$ cat config.mk
export PLATFORM = asap7
export DESIGN_NAME = ram_wb_ctrl
export DESIGN_NICKNAME = d
export VERILOG_FILES = /design/src/rtl/ram_wb_ctrl_pkg.sv /design/src/rtl/ram_wb_wbuf.sv /design/src/rtl/ram_wb_ctrl.sv
export SDC_FILE = /design/constraint.sdc
export NUM_CORES = 1
export LEC_CHECK = 0
export ABC_AREA = 0
export BUFFER_PORTS_ARGS = -buffer_cell BUFx3_ASAP7_75t_R
export CORE_AREA = 1 1 15.8 14.5
export CORNER = TC
export CTS_CLUSTER_DIAMETER = 8
export CTS_CLUSTER_SIZE = 10
export DETAILED_ROUTE_END_ITERATION = 12
export DIE_AREA = 0 0 16.8 15.5
export SETUP_SLACK_MARGIN = 5.0
export SLEW_MARGIN = 20
export SYNTH_ARGS = -nofsm -noshare
export SYNTH_HDL_FRONTEND = slang
export SYNTH_SLANG_ARGS = --single-unit
$ cat constraint.sdc
# times in ps, capacitances in fF
create_clock -name wb_clk -period 270 [get_ports wb_clk]
set_input_delay 13.5 -clock wb_clk [delete_from_list [all_inputs] [get_ports wb_clk]]
set_output_delay 13.5 -clock wb_clk [all_outputs]
set_load 5 [all_outputs]
$ cat src/rtl/ram_wb_ctrl_pkg.sv
// rtl/ram_wb_ctrl_pkg.sv - shared types and helpers for ram_wb_ctrl
package ram_wb_ctrl_pkg;

    localparam int WB_ADDR_W = 30;

    typedef enum logic [1:0] {
        IDLE     = 2'd0,
        WR_ACK   = 2'd1,
        RD_ISSUE = 2'd2,
        RD_ACK   = 2'd3
    } state_t;

    typedef struct packed {
        logic                 valid;
        logic [WB_ADDR_W-1:0] addr;
        logic [3:0]           sel;
        logic [31:0]          data;
    } wbuf_t;

    function automatic logic [WB_ADDR_W-1:0] word_addr(input logic [31:0] adr);
        return adr[31:2];
    endfunction

endpackage

$ cat src/rtl/ram_wb_wbuf.sv
// rtl/ram_wb_wbuf.sv - one-entry posted-write buffer with load, drain and hit tracking
module ram_wb_wbuf
    import ram_wb_ctrl_pkg::*;
#(
    parameter int ADDR_W = 9
) (
    input  logic              clk,
    input  logic              rst_n,
    input  logic              load,
    input  wbuf_t             load_entry,
    input  logic              drain_en,
    input  logic [ADDR_W-1:0] rd_word,
    output wbuf_t             entry,
    output logic              draining,
    output logic              drain_next,
    output logic              hit
);

    wbuf_t entry_q, entry_d;
    logic  drain_q, drain_d;

    always_ff @(posedge clk) begin
        if (!rst_n) begin
            entry_q <= '0;
            drain_q <= 1'b0;
        end else begin
            entry_q <= entry_d;
            drain_q <= drain_d;
        end
    end

    // A freshly loaded entry waits one cycle before draining, so the RAM
    // write never lands in the cycle the write is acked.
    always_comb begin
        entry_d = entry_q;
        if (load) begin
            entry_d = load_entry;
        end else if (drain_q) begin
            entry_d.valid = 1'b0;
        end
        drain_d = entry_d.valid && !load && drain_en;
    end

    assign entry      = entry_q;
    assign draining   = drain_q;
    assign drain_next = drain_d;
    assign hit        = entry_q.valid
                        && (entry_q.addr == WB_ADDR_W'(rd_word))
                        && (entry_q.sel == 4'b1111);

endmodule

$ cat src/rtl/ram_wb_ctrl.sv
// rtl/ram_wb_ctrl.sv - Wishbone slave for a single-port word RAM with posted writes
// Optional read forwarding from the write buffer: RAM_WB_CTRL_FWD_EN
module ram_wb_ctrl
    import ram_wb_ctrl_pkg::*;
#(
    parameter int WORDS  = 512,
    parameter int ADDR_W = $clog2(WORDS)
) (
    input  logic              wb_clk,
    input  logic              wb_rst_n,
    input  logic              x_cyc,
    input  logic              x_we,
    input  logic [3:0]        x_sel,
    input  logic [31:0]       x_adr,
    input  logic [31:0]       x_dat,
    output logic              x_ack,
    output logic [31:0]       x_rdt,
    output logic              m_en,
    output logic [3:0]        m_we,
    output logic [ADDR_W-1:0] m_addr,
    output logic [31:0]       m_wdata,
    input  logic [31:0]       m_rdata
);

    state_t              state_q, state_d;
    logic                x_ack_q, x_ack_d;
    logic                m_en_q, m_en_d;
    logic [3:0]          m_we_q, m_we_d;
    logic [ADDR_W-1:0]   m_addr_q, m_addr_d;
    logic [31:0]         m_wdata_q, m_wdata_d;
    logic                fwd_q, fwd_d;
    logic [31:0]         fwd_data_q, fwd_data_d;

    logic [WB_ADDR_W-1:0] word_full;
    logic [ADDR_W-1:0]    word;
    logic                 req;
    logic                 wb_load, wb_draining, wb_drain_next, wb_hit, drain_en;
    wbuf_t                wb_entry, wb_load_entry;
    logic                 unused_ok;

    assign word_full = word_addr(x_adr);
    assign word      = word_full[ADDR_W-1:0];
    assign req       = x_cyc && !x_ack_q;
    assign drain_en  = (state_d != RD_ISSUE);

    always_comb begin
        wb_load_entry       = '0;
        wb_load_entry.valid = 1'b1;
        wb_load_entry.addr  = WB_ADDR_W'(word);
        wb_load_entry.sel   = x_sel;
        wb_load_entry.data  = x_dat;
    end

    ram_wb_wbuf #(
        .ADDR_W(ADDR_W)
    ) u_wbuf (
        .clk        (wb_clk),
        .rst_n      (wb_rst_n),
        .load       (wb_load),
        .load_entry (wb_load_entry),
        .drain_en   (drain_en),
        .rd_word    (word),
        .entry      (wb_entry),
        .draining   (wb_draining),
        .drain_next (wb_drain_next),
        .hit        (wb_hit)
    );

    always_ff @(posedge wb_clk) begin
        if (!wb_rst_n) begin
            state_q    <= IDLE;
            x_ack_q    <= 1'b0;
            m_en_q     <= 1'b0;
            m_we_q     <= 4'b0;
            m_addr_q   <= '0;
            m_wdata_q  <= '0;
            fwd_q      <= 1'b0;
            fwd_data_q <= '0;
        end else begin
            state_q    <= state_d;
            x_ack_q    <= x_ack_d;
            m_en_q     <= m_en_d;
            m_we_q     <= m_we_d;
            m_addr_q   <= m_addr_d;
            m_wdata_q  <= m_wdata_d;
            fwd_q      <= fwd_d;
            fwd_data_q <= fwd_data_d;
        end
    end

    always_comb begin
        state_d    = state_q;
        wb_load    = 1'b0;
        fwd_d      = 1'b0;
        fwd_data_d = '0;
        case (state_q)
            IDLE: begin
                if (req) begin
                    if (x_we) begin
                        if (!wb_entry.valid || wb_draining) begin
                            wb_load = 1'b1;
                            state_d = WR_ACK;
                        end
                    end
`ifdef RAM_WB_CTRL_FWD_EN
                    else if (wb_hit) begin
                        state_d    = RD_ACK;
                        fwd_d      = 1'b1;
                        fwd_data_d = wb_entry.data;
                    end
`endif
                    else if (!wb_entry.valid) begin
                        state_d = RD_ISSUE;
                    end
                end
            end
            WR_ACK:   state_d = IDLE;
            RD_ISSUE: state_d = x_cyc ? RD_ACK : IDLE;
            RD_ACK:   state_d = IDLE;
            default:  state_d = IDLE;
        endcase
    end

    // RAM strobes are registered from the next state, so a read issue and a
    // drain can never share a cycle: reads only issue with the buffer empty.
    always_comb begin
        x_ack_d   = (state_d == WR_ACK) || (state_d == RD_ACK);
        m_en_d    = 1'b0;
        m_we_d    = 4'b0;
        m_addr_d  = '0;
        m_wdata_d = '0;
        if (state_d == RD_ISSUE) begin
            m_en_d   = 1'b1;
            m_addr_d = word;
        end else if (wb_drain_next) begin
            m_en_d    = 1'b1;
            m_we_d    = wb_entry.sel;
            m_addr_d  = wb_entry.addr[ADDR_W-1:0];
            m_wdata_d = wb_entry.data;
        end
        x_rdt = '0;
        if (state_q == RD_ACK) begin
            x_rdt = fwd_q ? fwd_data_q : m_rdata;
        end
    end

    assign x_ack   = x_ack_q;
    assign m_en    = m_en_q;
    assign m_we    = m_we_q;
    assign m_addr  = m_addr_q;
    assign m_wdata = m_wdata_q;

`ifdef RAM_WB_CTRL_FWD_EN
    assign unused_ok = ^{word_full[WB_ADDR_W-1:ADDR_W], wb_entry.addr[WB_ADDR_W-1:ADDR_W]};
`else
    assign unused_ok = ^{word_full[WB_ADDR_W-1:ADDR_W], wb_entry.addr[WB_ADDR_W-1:ADDR_W], wb_hit};
`endif

endmodule

==> results of run 1 <==
-- per-stage QoR --
stage	area (um2)	setup WS (ps)
floorplan	58.0	66.7
global placement	71.9	39.3
detailed placement	71.9	39.4
CTS	78.9	16.7
global route	78.9	6.00
finish	78.9	16.3
-- kinds of logic (layout without fill, tap and decap cells) --
| group | after synthesis | in the layout | synth area share [%] |
|---|---|---|---|
| buf+inv | 140 | 359 | 14.6 |
| simple gates | 120 | 120 | 18.4 |
| flops | 95 | 95 | 47.8 |
| compound gates | 59 | 59 | 19.2 |
-- path summary, 6_finish.rpt --
kind              slack (ps)              end  depth (start not counted)
hold reg to reg           53      m_wdata[20]                          1
hold / removal             7  u_wbuf.entry[7]                          5
setup / recovery          16        x_rdt[10]                          4
setup reg to reg          21        m_addr[5]                          5
-- cell usage in the layout (no fill, tap or decap) --
cell | Yosys | routed
DFFHQNx1 | 95 | 94
BUFx4 | 0 | 9
OR3x1 | 1 | 1
INVx1 | 107 | 106
AO22x2 | 9 | 9
AND2x2 | 32 | 32
NOR2x1 | 37 | 37
AND2x6 | 1 | 1
AOI221x1 | 45 | 45
OA21x2 | 2 | 2
BUFx3 | 8 | 168
BUFx24 | 0 | 1
OR2x2 | 1 | 1
AO21x2 | 1 | 1
AND3x1 | 46 | 46
DFFHQNx2 | 0 | 1
AO211x2 | 1 | 1
INVx2 | 0 | 1
OAI21x1 | 1 | 1
BUFx10 | 0 | 1
INVx3 | 0 | 1
AND4x1 | 1 | 1
BUFx6f | 4 | 1
BUFx2 | 16 | 68
BUFx5 | 0 | 1
BUFx4f | 0 | 2
NAND3x1 | 1 | 1
-- flip-flops by register name (all words and copies together), names as in the netlist --
| register | cells |
|---|---|
| m_addr | 9 |
| state_q | 2 |
| u_wbuf.draining | 1 |
| m_en | 1 |
| m_we | 4 |
| u_wbuf.entry | 46 |
| m_wdata | 32 |
-- per-layer routing --
layer | vias up | global-route usage (%) | wire length, um
M1 | 1743 | - | -
M2 | 2171 | 12.1 | 470
M3 | 261 | 12.6 | 646
M4 | 120 | 2.57 | 102
M5 | 0 | 2.88 | 90
M6 | 0 | 0 | 0
M7 | - | 0 | 0
-- power groups by stage --
stage | logic, W | clock network (W) | registers (W)
2_1_floorplan | 0.0000947 | 0 | 0.000477
3_3_place_gp | 0.000126 | 0 | 0.000479
3_5_place_dp | 0.000127 | 0 | 0.000479
4_1_cts | 0.000145 | 0.000272 | 0.000461
5_1_grt | 0.000151 | 0.000285 | 0.000462
6_report | 0.000144 | 0.000265 | 0.000461
-- worst max-delay path: cells and delay by family, from the launching register on --
kind          cells  cell delay, ps
buf+inv           2              60
simple gates      2              43
flops             1              66
-- repair_timing --
item,4_1_cts,5_1_grt
hold buffers,67,0
resized for setup,2,0
hold endpoints to repair,56,0
setup buffers,2,0
endpoints found under the setup margin,32,0
-- cell type report --
cell class              instances  area [um2]  share of cell area [%]
flip-flops and latches         95        27.7                    35.1
repair buffers                237        19.8                    25.2
clock buffers                  14        1.87                    2.37
well taps                      98        2.86                    3.62
multi-input cells             179        21.8                    27.7
clock inverters                 1      0.0729                  0.0924
inverters                     107        4.69                    5.95
==> results.toml, run 1 <==
[detailed_routing]
drt_first_pass_iters = 3
wl_um = 1310
drcViolationCount = 0
vias_per_cell = 5.88
wire_per_inst_um = 1.79
ant_nets = 0
drt_iter0_drc = 47
vias = 4295

[worst_setup_path]
r2r-start = "state_q[0]"
path_cells = "NOR2x1, BUFx5, AND2x2, BUFx3"
cp-startpoint = "state_q[1]"
slowest_stage = "DFFHQNx2"
worstPathMaxFanout = 32
crit_type = "reg -> out"
arrival_ps = 240
startpoint_type = "flop"
required_ps = 257
cp_slowest_stage_delay_ps = 66
worstSetupEndpointType = "primary output"

[power_and_ir_drop]
leakagePower_nw = 73.5
total_power_w = 0.000870
vdd_drop_max_mv = 3.21
switchingPower_w = 0.000223
p_sw_share_pct = 25.6
comb_power_share_pct = 16.5
internal-power_w = 0.000647
seq_power_share_pct = 53.0
power_density_nw_per_um2 = 11000
p_clk_share_pct = 30.5

[run]
max_cap_violations = 0

[synth]
syn_area_um2 = 58.0
yosysUniqueCellTypes = 20
yosysWarnings = 1
synthTopCellsByCount = "INVx1, DFFHQNx1, AND3x1, AOI221x1, NOR2x1"
ys_ff_latch = 95
synth_area_leaders = "DFFHQNx1, AOI221x1, INVx1"
yosysSeqAreaShare_pct = 47.8
syn_avg_cell_area_um2 = 0.140
syn_nets = 518
netlist_instances = 414
async_flop_share_pct = 0
synth.largest_area_cell = "DFFHQNx1"
synth_most_common_cell = "INVx1"
yosysTopAreaCellShare_pct = 47.8
synth_flop_cell = "DFFHQNx1"

[finish]
fin_util_pct = 40.4
nets = 733
fin_cells = 731
drive_gt1_share_pct = 47.6
antenna_cells = 0
area_growth_pct = 36.1
fillers = 899

[clock_network]
clockRootBuffer = "BUFx4"
clk_latency_ps = 65
clock-sinks = 95
cts_buffer_depth = 2
htreeDepth = 3
cts_tree = "done"
numCtsBuffers = 9
clkTransAtPathRegs_ps = 28

[floorplan]
rows = 49
initial_core_util_pct = 29.7
io_pins = 183
die_area_um2 = 260
die_h_um = 15.5
core-area_um2 = 195
chipWidth_um = 16.8

[sta]
fin_crit_sh_pct = 94.0
finClkSkew_ps = 3.78
worst_slew_pin_slew_ps = 167
final_max_slew_viol_count = 0
setup-violations-final = 0
timing.fmax_mhz = 3940
finalSetupTns_ps = 0
hold_viol = 0
rsz0062_at_grt = "no"
hold_ws_ps = 6.98
min_period_ps = 254
slew_headroom_pct = 47.8

[global_route]
grt_pass1_wl_um = 2080
grt_overflow = 0
grt_pass1_vias = 4355
grt.total_usage_pct = 6.18
grt_max_degree = 47

[status]
status = "completed"

[placement]
detailed_place_hpwl_um = 866
gp_congestion = 0.553
portBuffers = 159
dp.cells = 647

[hold_path]
hold_path_class = "in -> reg"
hp-start = "x_dat[7]"
Power figures use the tool's default switching activity.
==> inputs of run 2 (changes only) <==
--- a/config.mk
+++ b/config.mk
@@ -7,6 +7,7 @@
 export LEC_CHECK = 0
 export ABC_AREA = 0
 export BUFFER_PORTS_ARGS = -buffer_cell BUFx3_ASAP7_75t_R
+export CAP_MARGIN = 30
 export CORE_AREA = 1 1 15.8 14.5
 export CORNER = TC
 export CTS_CLUSTER_DIAMETER = 8
==> constraint.sdc (replaced) <==
# times in ps, capacitances in fF
create_clock -name wb_clk -period 210 [get_ports wb_clk]
set_input_delay 10.5 -clock wb_clk [delete_from_list [all_inputs] [get_ports wb_clk]]
set_output_delay 10.5 -clock wb_clk [all_outputs]
set_load 5 [all_outputs]
==> run 2 against run 1 <==
Against the previous run:
- the flow now finishes with violations (negative setup slack)
- sequential cell count unchanged
- cell area up 7.7%
- register-to-register slack worse by 52 ps
- hold slack worse by 2.4 ps
- non-clock buffer count up 22
- via count up 0.75%
- clock skew up 1.1 ps
- setup slack worse by 53 ps
- sequential share of layout area down 2.5 points
- utilization up 3.1 points
- wire length up 9.4%
- count of clock-buffer cells in the layout up 1
==> results.toml, run 2 (synthesis results as in run 1) <==
[status]
status = "complete, but fails checks"
violations = "negative setup slack"

[floorplan]
chipWidth_um = 16.8
initial_core_util_pct = 29.7
core-area_um2 = 195
io_pins = 183
die_area_um2 = 260
die_h_um = 15.5
rows = 49

[power_and_ir_drop]
vdd_drop_max_mv = 5.22
leakagePower_nw = 88.1
power_density_nw_per_um2 = 13500

[sta]
finClkSkew_ps = 4.88
final_max_slew_viol_count = 0
hold_viol = 0
slew_headroom_pct = 49.1
timing.fmax_mhz = 4050
min_period_ps = 247
worst_slew_pin_slew_ps = 163
hold_ws_ps = 4.61
setup-violations-final = 88
rsz0062_at_grt = "yes"
worst_slack_ps = -37.2
fin_crit_sh_pct = 118

[detailed_routing]
wire_per_inst_um = 1.90
vias = 4327
drcViolationCount = 0
ant_nets = 0
vias_per_cell = 5.73
drt_iter0_drc = 59
wl_um = 1430
drt_first_pass_iters = 4

[finish]
fillers = 938
nets = 756
layout_common_cells = "BUFx3, INVx1, DFFHQNx1, BUFx2"
drive_gt1_share_pct = 50.1
antenna_cells = 0
fin_util_pct = 43.6
fin_cells = 755
area_growth_pct = 46.6
mostFrequentLayoutCell = "BUFx3"
largest_register_ffs = 46

[global_route]
grt_pass1_vias = 4414
grt_max_degree = 47
grt_overflow = 0
grt_pass1_wl_um = 2110
grt.total_usage_pct = 6.34

[worst_setup_path]
worstSetupEndpointType = "primary output"
crit_family = "buffers and inverters"
arrival_ps = 237
critPathBufInv = 3
r2r-start = "state_q[1]"
rr_worst_depth = 7
cp_slowest_stage_delay_ps = 57
startpoint_type = "flop"
crit_type = "reg -> out"
worstPathMaxFanout = 8
path_cells = "BUFx3, NOR2x2, BUFx6f, AND2x2, BUFx6f"
cp_common_cell = "BUFx6f"
r2r_end = "u_wbuf.entry[43]"
required_ps = 200
rrSetupSlack_ps = -31
slowest_stage = "DFFHQNx1"

[clock_network]
cts_buffer_depth = 2
clkTransAtPathRegs_ps = 28
clk_latency_ps = 66
clockRootBuffer = "BUFx4"
numCtsBuffers = 9
clock-sinks = 95
cts_tree = "done"
htreeDepth = 3

[hold_path]
hold_path_depth = 5
whs_endpoint = "u_wbuf.entry[2]"
hp-start = "x_dat[2]"
hold_path_class = "in -> reg"

[placement]
portBuffers = 159
gp_congestion = 0.547
detailed_place_hpwl_um = 890
dp.cells = 650

[run]
max_cap_violations = 0
[run 2: worst register-to-register path: stages, from the launching register on]
cell and delay, ps:
DFFHQNx2 69, BUFx3 25, BUFx6f 18, NAND3x2 12, AO211x2 43, BUFx3 29
BUFx6f 20, AOI221x1 19
[run 2: routing by layer]
metal | global-route usage, % | up-vias | routed length [um]
M5 | 2.65 | 0 | 81
M4 | 2.79 | 117 | 101
M2 | 12.1 | 2195 | 524
M6 | 0 | 0 | 0
M1 | - | 1790 | -
M7 | 0 | - | 0
M3 | 13.3 | 225 | 725
[run 2: timing repair]
action | in CTS | in global routing
hold buffers | 67 | 0
setup endpoints to repair | 38 | 101
pin swaps | 1 | 11
gates cloned | 3 | 7
hold endpoints to repair | 57 | 0
gates resized for setup | 79 | 36
setup buffers | 3 | 9
[run 2: through the flow]
step | TNS [ps] | setup WS (ps) | total power [W] | instance area (um2)
after floorplan | 0 | 6.67 | 0.000735 | 58.0
after global placement | 0 | 7.90 | 0.000780 | 72.3
after detailed placement | 0 | 5.20 | 0.000781 | 72.3
after CTS | -1149 | -36.7 | 0.00113 | 82.1
after global routing | -2978 | -46.9 | 0.00118 | 85.0
final | -2242 | -37.2 | 0.00115 | 85.0
[run 2: worst max path at each step]
stage	startpoint	end	slack [ps]	depth (start not counted)
global route	state_q[0]	x_rdt[3]	-47	5
floorplan	state_q[0]	m_addr[0]	7	4
CTS	state_q[0]	x_rdt[3]	-37	5
global placement	u_wbuf.draining	m_addr[8]	8	4
finish	state_q[0]	x_rdt[24]	-37	5
detailed placement	u_wbuf.draining	m_addr[6]	5	4
[run 2: cell type report]
cell class	count	area, um2	area share (%)
multi-input cells	180	22.7	26.8
flip-flops and latches	95	27.7	32.6
well taps	98	2.86	3.36
clock buffers	15	1.90	2.23
repair buffers	259	25.0	29.4
clock inverters	1	0.0729	0.0858
inverters	107	4.72	5.56
[run 2: where the power goes]
part	switching, W	internal, W	total [W]	leakage, nW
logic	0.000102	0.000111	0.000213	64.5
clock network	0.000174	0.000169	0.000343	2.52
registers	0.0000193	0.000573	0.000592	21.1
==> inputs of run 3 (changes only) <==
--- a/config.mk
+++ b/config.mk
@@ -8,12 +8,13 @@
 export ABC_AREA = 0
 export BUFFER_PORTS_ARGS = -buffer_cell BUFx3_ASAP7_75t_R
 export CAP_MARGIN = 30
-export CORE_AREA = 1 1 15.8 14.5
+export CORE_AREA = 1 1 13.4 12.4
 export CORNER = TC
 export CTS_CLUSTER_DIAMETER = 8
 export CTS_CLUSTER_SIZE = 10
 export DETAILED_ROUTE_END_ITERATION = 12
-export DIE_AREA = 0 0 16.8 15.5
+export DIE_AREA = 0 0 14.4 13.4
+export PLACE_DENSITY = 0.71
 export SETUP_SLACK_MARGIN = 5.0
 export SLEW_MARGIN = 20
 export SYNTH_ARGS = -nofsm -noshare
==> constraint.sdc (replaced) <==
# times in ps, capacitances in fF
create_clock -name wb_clk -period 320 [get_ports wb_clk]
set_input_delay 64 -clock wb_clk [delete_from_list [all_inputs] [get_ports wb_clk]]
set_output_delay 64 -clock wb_clk [all_outputs]
set_load 5 [all_outputs]
==> run 3 against run 2 <==
Against the previous run:
- the run now ends clean
- sequential power decreased by 34%
- clock skew shrank 1.3 ps
- wire length decreased by 18%
- utilization up 10 points
- first-iteration DRC count decreased by 36%
- final cell count down 14%
- setup slack better by 54 ps
- cell area is 14% lower
- sequential share of layout area is 5.2 points higher
- hold slack gained 11 ps
- critical path depth decreased by 1
- critical path type unchanged
==> results.toml, run 3 (synthesis results as in run 1) <==
[sta]
finClkSkew_ps = 3.60
fin_crit_sh_pct = 94.7
hold_ws_ps = 15.9
min_period_ps = 303
timing.fmax_mhz = 3300
slew_headroom_pct = 47.2
finalSetupTns_ps = 0
final_max_slew_viol_count = 0
rsz0062_at_grt = "no"
setup-violations-final = 0
hold_viol = 0
worst_slew_pin_slew_ps = 169

[placement]
gp_congestion = 0.567
portBuffers = 159
detailed_place_hpwl_um = 839

[floorplan]
core-area_um2 = 137
initial_core_util_pct = 42.3
rows = 41
die_area_um2 = 193
chipWidth_um = 14.4
io_pins = 183
die_h_um = 13.4

[detailed_routing]
drcViolationCount = 0
wl_m2_um = 464
wire_per_inst_um = 1.83
vias_per_cell = 6.13
routed-wl-m4_um = 105
ant_nets = 0
wl_um = 1180
wl_m3_um = 534
drt_iter0_drc = 38
drt_first_pass_iters = 2
vias = 3963

[global_route]
grt_max_degree = 49
grt_pass1_vias = 3929
grt.total_usage_pct = 7.57
grt_overflow = 0
grt_pass1_wl_um = 1870

[finish]
antenna_cells = 0
area_growth_pct = 26.6
largest_register_ffs = 46
multiInputGateArea_um2 = 21.8
mostFrequentLayoutCell = "BUFx3"
drive_gt1_share_pct = 41.2
seq_area_um2 = 27.7
layout_common_cells = "BUFx3, INVx1, DFFHQNx1, AND3x1, AOI221x1"
fillers = 686
nets = 665

[clock_network]
clockRootBuffer = "BUFx4"
cts_buffer_depth = 2
clkTransAtPathRegs_ps = 26
cts_tree = "done"
htreeDepth = 3
clk_latency_ps = 64
cts_hold_buf = 0
clock-sinks = 95
numCtsBuffers = 9

[hold_path]
hold_path_class = "in -> reg"

[worst_setup_path]
startpoint_type = "flop"
required_ps = 256
arrival_ps = 239
worstPathMaxFanout = 32
worstSetupEndpointType = "primary output"
crit_type = "reg -> out"

[power_and_ir_drop]
leakagePower_nw = 68.1
switchingPower_w = 0.000181
internal-power_w = 0.000528
comb_power_share_pct = 15.0
seq_power_share_pct = 54.8
power_density_nw_per_um2 = 9670
p_sw_share_pct = 25.6
vdd_drop_max_mv = 4.05
p_clk_share_pct = 30.2

[run]
max_cap_violations = 0

[status]
status = "completed"
[run 3: cell count changes in the layout (fill, tap and decap cells not counted), sizes merged]
cell  previous run  this run
AND2            34        33
BUF            274       183
[run 3: power groups by stage]
stage,Combinational [W],Clock (W),Sequential (W)
after global routing,0.000112,0.000227,0.000390
after global placement,0.000106,0,0.000404
after floorplan,0.0000799,0,0.000403
after CTS,0.000107,0.000218,0.000389
final,0.000107,0.000214,0.000389
after detailed placement,0.000106,0,0.000404
[run 3: cell type report]
class                           count  area share (%)
Sequential cell                    95            37.8
Multi-Input combinational cell    179            29.7
Timing Repair Buffer              169            20.3
Inverter                          107            6.40
Tap cell                           82            3.26
Clock buffer                       14            2.40
Clock inverter                      1          0.0993
[run 3: critical path: stages, from the launching register on]
cell and delay, ps:
DFFHQNx2 67, NOR2x1 14, BUFx5 38, AND2x2 29, BUFx3 23
[run 3: final timing paths]
check,from,end,slack [ps],cells after the start
max reg2reg,state_q[1],u_wbuf.entry[2],62,5
max,state_q[1],x_rdt[29],17,4
min reg2reg,u_wbuf.entry[33],m_we[1],52,1
min,x_adr[9],m_addr[7],16,2
[run 3: through the flow]
stage | power [W] | cells | utilization [%] | setup slack, ps | instance area [um2]
finish | 0.000709 | 647 | 53.6 | 16.9 | 73.4
detailed placement | 0.000510 | 631 | 52.2 | 63.3 | 71.4
global route | 0.000729 | 647 | 53.6 | 6.88 | 73.4
global placement | 0.000509 | 631 | 52.2 | 66.9 | 71.4
floorplan | 0.000483 | 414 | - | 75.0 | 58.0
CTS | 0.000714 | 647 | 53.6 | 7.07 | 73.4
[run 3: layer usage]
metal	share of wire, %	global-route usage, %
M3	45	14.2
M5	6.6	3.40
M4	8.9	3.49
M2	39	16.3
M6	0	0
M7	0	0
[run 3: what timing repair did]
action                     in CTS  in global routing
pin swaps                       0                  0
hold endpoints to repair        0                  0
setup endpoints to repair      32                 32
setup buffers                   1                  0
gates resized for setup         0                  2
